==> src/rtl/ramb4_rd_pkg.sv <==
`default_nettype none
// ----------------------------------------------------------------------------
// Module : ramb4_rd_pkg
// Brief  : Shared constants and state encoding for the RAMB4 S16/S2 reader.
// Rev    : 1.0
// ----------------------------------------------------------------------------
package ramb4_rd_pkg;

  localparam int C_ADDR_W = 8;
  localparam int C_DATA_W = 16;
  localparam int C_SYM_W  = 2;
  localparam int C_R      = C_DATA_W / C_SYM_W;

  typedef enum logic [0:0] {
    ST_IDLE = 1'b0,
    ST_RUN  = 1'b1
  } state_t;

endpackage
`default_nettype wire

==> src/rtl/ramb4_s16_s2_reader_sym_unpack.sv <==
`default_nettype none
// ----------------------------------------------------------------------------
// Module : sym_unpack
// Brief  : Holding register plus shift register that unpacks words to symbols.
// Rev    : 1.0
// ----------------------------------------------------------------------------
module sym_unpack
  import ramb4_rd_pkg::*;
#(
  parameter int DATA_W    = C_DATA_W,
  parameter int SYM_W     = C_SYM_W,
  parameter bit MSB_FIRST = 1'b0
) (
  input  logic              clk,
  input  logic              rst_n,
  input  logic              i_flush,
  input  logic              i_cap,
  input  logic [DATA_W-1:0] i_cap_data,
  input  logic              i_last_word,
  input  logic              i_sym_ready,
  output logic              o_hold_empty,
  output logic              o_word_done,
  output logic [SYM_W-1:0]  o_sym_data,
  output logic              o_sym_valid,
  output logic              o_sym_last
);

  localparam int R     = DATA_W / SYM_W;
  localparam int IDX_W = (R > 1) ? $clog2(R) : 1;
  localparam logic [IDX_W-1:0] C_IDX_LAST = IDX_W'(R - 1);
  localparam logic [IDX_W-1:0] C_IDX_ONE  = IDX_W'(1);

  logic [DATA_W-1:0] r_hold;
  logic [DATA_W-1:0] r_shift;
  logic [DATA_W-1:0] w_shifted;
  logic              r_hold_v;
  logic              r_shift_v;
  logic [IDX_W-1:0]  r_idx;
  logic              w_fire;
  logic              w_word_done;
  logic              w_shift_free;

  assign w_fire       = r_shift_v & i_sym_ready;
  assign w_word_done  = w_fire & (r_idx == C_IDX_LAST);
  assign w_shift_free = ~r_shift_v | w_word_done;

  generate
    if (MSB_FIRST) begin : g_msb_first
      assign o_sym_data = r_shift[DATA_W-1 -: SYM_W];
      assign w_shifted  = r_shift << SYM_W;
    end else begin : g_lsb_first
      assign o_sym_data = r_shift[SYM_W-1:0];
      assign w_shifted  = r_shift >> SYM_W;
    end
  endgenerate

  // A returning word bypasses the holding register when the shifter is free.
  always_ff @(posedge clk or negedge rst_n) begin
    if (!rst_n) begin
      r_hold    <= '0;
      r_hold_v  <= 1'b0;
      r_shift   <= '0;
      r_shift_v <= 1'b0;
      r_idx     <= '0;
    end else if (i_flush) begin
      r_hold_v  <= 1'b0;
      r_shift_v <= 1'b0;
      r_idx     <= '0;
    end else begin
      if (w_shift_free && r_hold_v) begin
        r_shift   <= r_hold;
        r_shift_v <= 1'b1;
        r_idx     <= '0;
        r_hold_v  <= 1'b0;
      end else if (w_shift_free && i_cap) begin
        r_shift   <= i_cap_data;
        r_shift_v <= 1'b1;
        r_idx     <= '0;
      end else if (w_shift_free) begin
        r_shift_v <= 1'b0;
        r_idx     <= '0;
      end else if (w_fire) begin
        r_shift <= w_shifted;
        r_idx   <= r_idx + C_IDX_ONE;
      end
      if (i_cap && !(w_shift_free && !r_hold_v)) begin
        r_hold   <= i_cap_data;
        r_hold_v <= 1'b1;
      end
    end
  end

  assign o_hold_empty = ~r_hold_v;
  assign o_word_done  = w_word_done;
  assign o_sym_valid  = r_shift_v;
  assign o_sym_last   = r_shift_v & (r_idx == C_IDX_LAST) & i_last_word;

endmodule
`default_nettype wire

==> src/rtl/ramb4_s16_s2_reader.sv <==
`default_nettype none
// ----------------------------------------------------------------------------
// Module : ramb4_s16_s2_reader
// Brief  : Reads a run of wide RAM words and streams them as narrow symbols.
// Rev    : 1.0
// ----------------------------------------------------------------------------
module ramb4_s16_s2_reader
  import ramb4_rd_pkg::*;
#(
  parameter int ADDR_W    = C_ADDR_W,
  parameter int DATA_W    = C_DATA_W,
  parameter int SYM_W     = C_SYM_W,
  parameter bit MSB_FIRST = 1'b0
) (
  input  logic              CLK,
  input  logic              RST_N,
  input  logic              START,
  input  logic [ADDR_W-1:0] BASE_ADDR,
  input  logic [ADDR_W:0]   WORD_CNT,
  input  logic              ABORT,
  output logic              BUSY,
  output logic              DONE,
  output logic              RAM_EN,
  output logic [ADDR_W-1:0] RAM_ADDR,
  input  logic [DATA_W-1:0] RAM_DO,
  output logic [SYM_W-1:0]  SYM_DATA,
  output logic              SYM_VALID,
  input  logic              SYM_READY,
  output logic              SYM_LAST
);

  localparam logic [ADDR_W-1:0] C_ADDR_ONE = ADDR_W'(1);
  localparam logic [ADDR_W:0]   C_CNT_ONE  = (ADDR_W + 1)'(1);

  state_t            r_state;
  state_t            w_state_nxt;
  logic [ADDR_W-1:0] r_addr;
  logic [ADDR_W-1:0] r_ram_addr;
  logic [ADDR_W:0]   r_issue_rem;
  logic [ADDR_W:0]   r_words_left;
  logic              r_ram_en;
  logic              r_pend;
  logic              r_done;
  logic              w_busy;
  logic              w_abort;
  logic              w_issue;
  logic              w_start_run;
  logic              w_start_zero;
  logic              w_last_word;
  logic              w_word_done;
  logic              w_hold_empty;
  logic              w_xfer_end;

  assign w_start_run  = (r_state == ST_IDLE) & START & (WORD_CNT != '0);
  assign w_start_zero = (r_state == ST_IDLE) & START & (WORD_CNT == '0);
  assign w_last_word  = (r_words_left == C_CNT_ONE);
  assign w_xfer_end   = w_word_done & w_last_word;

  always_ff @(posedge CLK or negedge RST_N) begin
    if (!RST_N) r_state <= ST_IDLE;
    else        r_state <= w_state_nxt;
  end

  always_comb begin
    w_state_nxt = r_state;
    case (r_state)
      ST_IDLE: if (w_start_run) w_state_nxt = ST_RUN;
      ST_RUN:  if (ABORT || w_xfer_end) w_state_nxt = ST_IDLE;
      default: w_state_nxt = ST_IDLE;
    endcase
  end

  // Only one read may be outstanding, and only into an empty holding register.
  always_comb begin
    w_busy  = 1'b0;
    w_abort = 1'b0;
    w_issue = 1'b0;
    case (r_state)
      ST_RUN: begin
        w_busy  = 1'b1;
        w_abort = ABORT;
        w_issue = ~ABORT & (r_issue_rem != '0) & ~r_ram_en & ~r_pend & w_hold_empty;
      end
      default: ;
    endcase
  end

  always_ff @(posedge CLK or negedge RST_N) begin
    if (!RST_N) begin
      r_addr       <= '0;
      r_ram_addr   <= '0;
      r_issue_rem  <= '0;
      r_words_left <= '0;
      r_ram_en     <= 1'b0;
      r_pend       <= 1'b0;
      r_done       <= 1'b0;
    end else begin
      r_done <= w_start_zero | (w_busy & ~w_abort & w_xfer_end);
      r_pend <= r_ram_en & ~w_abort;
      if (w_start_run) begin
        r_ram_en     <= 1'b1;
        r_ram_addr   <= BASE_ADDR;
        r_addr       <= BASE_ADDR + C_ADDR_ONE;
        r_issue_rem  <= WORD_CNT - C_CNT_ONE;
        r_words_left <= WORD_CNT;
      end else begin
        r_ram_en <= w_issue;
        if (w_issue) begin
          r_ram_addr  <= r_addr;
          r_addr      <= r_addr + C_ADDR_ONE;
          r_issue_rem <= r_issue_rem - C_CNT_ONE;
        end
        if (w_abort) begin
          r_issue_rem  <= '0;
          r_words_left <= '0;
        end else if (w_word_done) begin
          r_words_left <= r_words_left - C_CNT_ONE;
        end
      end
    end
  end

  sym_unpack #(
    .DATA_W    (DATA_W),
    .SYM_W     (SYM_W),
    .MSB_FIRST (MSB_FIRST)
  ) u_unpack (
    .clk          (CLK),
    .rst_n        (RST_N),
    .i_flush      (w_abort),
    .i_cap        (r_pend),
    .i_cap_data   (RAM_DO),
    .i_last_word  (w_last_word),
    .i_sym_ready  (SYM_READY),
    .o_hold_empty (w_hold_empty),
    .o_word_done  (w_word_done),
    .o_sym_data   (SYM_DATA),
    .o_sym_valid  (SYM_VALID),
    .o_sym_last   (SYM_LAST)
  );

  assign BUSY     = w_busy;
  assign DONE     = r_done;
  assign RAM_EN   = r_ram_en;
  assign RAM_ADDR = r_ram_addr;

endmodule
`default_nettype wire

==> config.mk <==
export PLATFORM = asap7
export DESIGN_NAME = ramb4_s16_s2_reader
export DESIGN_NICKNAME = d
export VERILOG_FILES = /design/src/rtl/ramb4_rd_pkg.sv /design/src/rtl/ramb4_s16_s2_reader_sym_unpack.sv /design/src/rtl/ramb4_s16_s2_reader.sv
export SDC_FILE = /design/constraint.sdc
export NUM_CORES = 1
export LEC_CHECK = 0
export ABC_AREA = 1
export CAP_MARGIN = 20
export CELL_PAD_IN_SITES_DETAIL_PLACEMENT = 0
export CELL_PAD_IN_SITES_GLOBAL_PLACEMENT = 1
export CORE_MARGIN = 1
export CORE_UTILIZATION = 35
export CORNER = WC
export CTS_BUF_LIST = BUFx2_ASAP7_75t_R
export DETAILED_ROUTE_END_ITERATION = 8
export DONT_BUFFER_PORTS = 1
export PLACE_DENSITY_LB_ADDON = 0.1
export SETUP_SLACK_MARGIN = 30.0
export SLEW_MARGIN = 20
export SYNTH_ARGS = -nofsm -noshare
export SYNTH_HDL_FRONTEND = slang
export SYNTH_SLANG_ARGS = --single-unit
==> constraint.sdc <==
# times in ps, capacitances in fF
create_clock -name CLK -period 1420 [get_ports CLK]
set_input_delay 142 -clock CLK [delete_from_list [all_inputs] [get_ports CLK]]
set_output_delay 142 -clock CLK [all_outputs]
set_load 0.5 [all_outputs]
==> impl_metrics.csv <==
group,metric,value,unit
run_status,status,"finished clean",
floorplanning,core_area,192,µm²
synthesis,syn_area_per_cell,0.133,µm²
cells_and_area,diodes,0,
sta,fmax,1.32,GHz
clock_network,ctsLongestPathBuffers,2,
cells_and_area,nNetsFinal,627,
sta,setup_tns,0,ps
global_routing,grtUsageTotal,6.46,%
setup_path,cp_common_cell,"AOI21x1",
placement,portBuffers,0,
cells_and_area,mostFrequentLayoutCell,"NOR2x1",
global_routing,grt_first_pass_wirelength,2130,µm
clock_network,clock-root-buffer,"BUFx2",
routing,drc,0,
setup_path,critical_path_peak_fanout,21,
setup_path,end_kind,"register",
job,maxCapViolations,0,
cells_and_area,fillerInstances,998,
clock_network,clk_pin_slew,61,ps
power,p_per_area,3070,nW/µm²
setup_path,arrival,838,ps
cells_and_area,layout_common_cells,"79 x NOR2x1, 75 x DFFASRHQNx1, 75 x TIEHIx1",
floorplanning,chipWidth,16.0,µm
sta,maxSlewViolCount,0,
floorplanning,initial_core_util,35.7,%
floorplanning,io_pins,53,
synthesis,synth_cells,517,
power,ir_drop,707,µV
global_routing,grt_overflow_total,0,
setup_path,cpPeakStageDelay,118,ps
placement,gp_congestion,0.532,
cells_and_area,area_growth,10.2,%
floorplanning,die-area,256,µm²
sta,fin_skew,10.3,ps
sta,period_needed,758,ps
sta,hold_viol_final,0,
cells_and_area,drive_gt1_share,14.3,%
sta,tightest_slew,208,ps
synthesis,ys_ff_latch,75,
routing,m3_length,635,µm
routing,wl_per_cell,1.91,µm
setup_path,critPathKind,"reg2reg",
routing,via_per_inst,6.35,
routing,ant_nets,0,
cells_and_area,multi_input_area,34.9,µm²
clock_network,cts_tree,"done",
sta,slew_headroom,35.0,%
floorplanning,rows,51,
clock_network,clkSinkCount,75,
routing,wl_m4,111,µm
cells_and_area,regArea,28.4,µm²
synthesis,ys_types,30,
synthesis,syn_area,68.5,µm²
global_routing,grt_max_degree,76,
floorplanning,fp.dieH,16.0,µm
worst_hold_path,hp-class,"in2reg",
sta,rsz0062_at_grt,"false",
placement,hpwl,955,µm
sta,fin_crit_sh,53.4,%
power,power.leakage,630,nW
synthesis,ys_seq_area_share,41.5,%
routing,drt_iter0_markers,74,
routing,vias,4418,
global_routing,grt_pass1_vias,4172,
routing,wirelength,1330,µm
power,finalPower,0.232,mW
routing,drt-m2-wl,524,µm
clock_network,htreeDepth,3,
setup_path,startpoint_type,"register",
sta,setup_viol,0,
setup_path,critical-path-slowest-cell,"DFFASRHQNx1",
routing,dr.pass1.iters,4,
cells_and_area,finish.utilization,39.4,%
clock_network,insertion_delay,102,ps
clock_network,cts_made_buffers,9,
setup_path,critPathRequiredTime,1500,ps
synthesis,yosys_warnings,1,
setup_path,path_cells,"NAND2x1, AOI21x1, BUFx2, INVx2, NAND2x1, BUFx2, INVx1, AOI21x1, AOI21x1",
[through the flow]
stage	hold WS [ps]	instances	cell area (µm²)	setup slack, ps
CTS	24.4	694	75.1	654
finish	32.9	696	75.5	662
global route	17.8	696	75.5	619
detailed placement	83.1	677	73.8	638
floorplan	80.0	591	71.7	894
global placement	82.2	673	73.2	648
[registers in the layout, summed over array words and instances, names as in the netlist]
name,flops
RAM_ADDR,8
u_unpack.o_sym_valid,1
r_addr,8
r_words_left,9
r_pend,1
u_unpack.r_hold,16
r_state,1
u_unpack.r_hold_v,1
r_issue_rem,9
u_unpack.r_idx,3
RAM_EN,1
u_unpack.r_shift,16
DONE,1
[worst max-delay path, delay by kind of cell, from the launching register on]
kind                   cells  cell delay (ps)
AO/OA/AOI/OAI              3              176
buffers and inverters      4              305
flip-flops                 1              118
AND/OR/NAND/NOR            2              131
[layout make-up]
class | instances | share of cell area, %
timing repair buffer | 12 | 2.10
multi-input combinational | 342 | 46.2
clock buffer | 10 | 0.965
sequential | 75 | 37.6
tie | 75 | 4.34
clock inverter | 6 | 0.541
inverter | 74 | 4.31
tap | 102 | 3.94
[kinds of logic after synthesis]
logic type / Yosys count / share of synthesized area, %
DFF: 75 / 41.5
xor gates and xnor gates: 14 / 3.28
and+or+nand+nor: 180 / 24.1
buffers and inverters: 99 / 7.60
other: 1 / 0.0638
AOI/OAI and AO/OA: 148 / 23.5
[layer usage]
layer / share of wire, % / vias to the layer above / track usage, %
M2: 39 / 2459 / 14.1
M3: 48 / 185 / 12.5
M1: - / 1726 / -
M7: 0 / - / 0
M6: 0 / 0 / 0
M4: 8.3 / 48 / 2.57
M5: 4.6 / 0 / 2.59
[final timing paths]
kind	from	endpoint	slack [ps]	cells past startpoint
setup / recovery	r_state	r_addr[7]	662	9
hold / removal	RAM_DO[10]	u_unpack.r_hold[10]	33	1
setup reg to reg	r_state	r_addr[7]	662	9
hold reg to reg	RAM_EN	r_pend	78	1
max in group asynchronous	RST_N	r_issue_rem[6]	1307	1
min in group asynchronous	RST_N	u_unpack.r_shift[1]	53	1
[cell usage after synthesis, drive strengths merged]
cell type  instances  area (µm²)
AO21              44        3.85
INV               74        3.25
AND2              15        1.31
OAI22              6       0.875
AOI21             37        4.32
XOR2               7        1.12
OR2                2       0.175
DFFASRHQN         75        28.4
OR5                2       0.233
NOR2              81        7.20
OR3                5       0.437
NAND3              4       0.642
TIEHI              1      0.0437
BUF               25        1.95
AO22               7       0.919
OA211              5       0.583
AND3              11       0.977
OAI21             31        3.62
NAND2             58        5.19
AOI22              1       0.146
OA21              13        1.33
XNOR2              7        1.12
AO32               4       0.467
NOR3               2       0.321
[report_power, final]
| group | switching, mW | internal (mW) |
|---|---|---|
| Clock | 0.0178 | 0.00676 |
| Combinational | 0.0584 | 0.0526 |
| Sequential | 0.0185 | 0.0776 |
| Total | 0.0946 | 0.137 |
[timing repair]
action / in CTS / in global routing
endpoints found under the hold margin: 75 / 0
hold buffers: 1 / 0
setup buffers: 0 / 0
No activity file was read; power rests on OpenSTA's default activity.
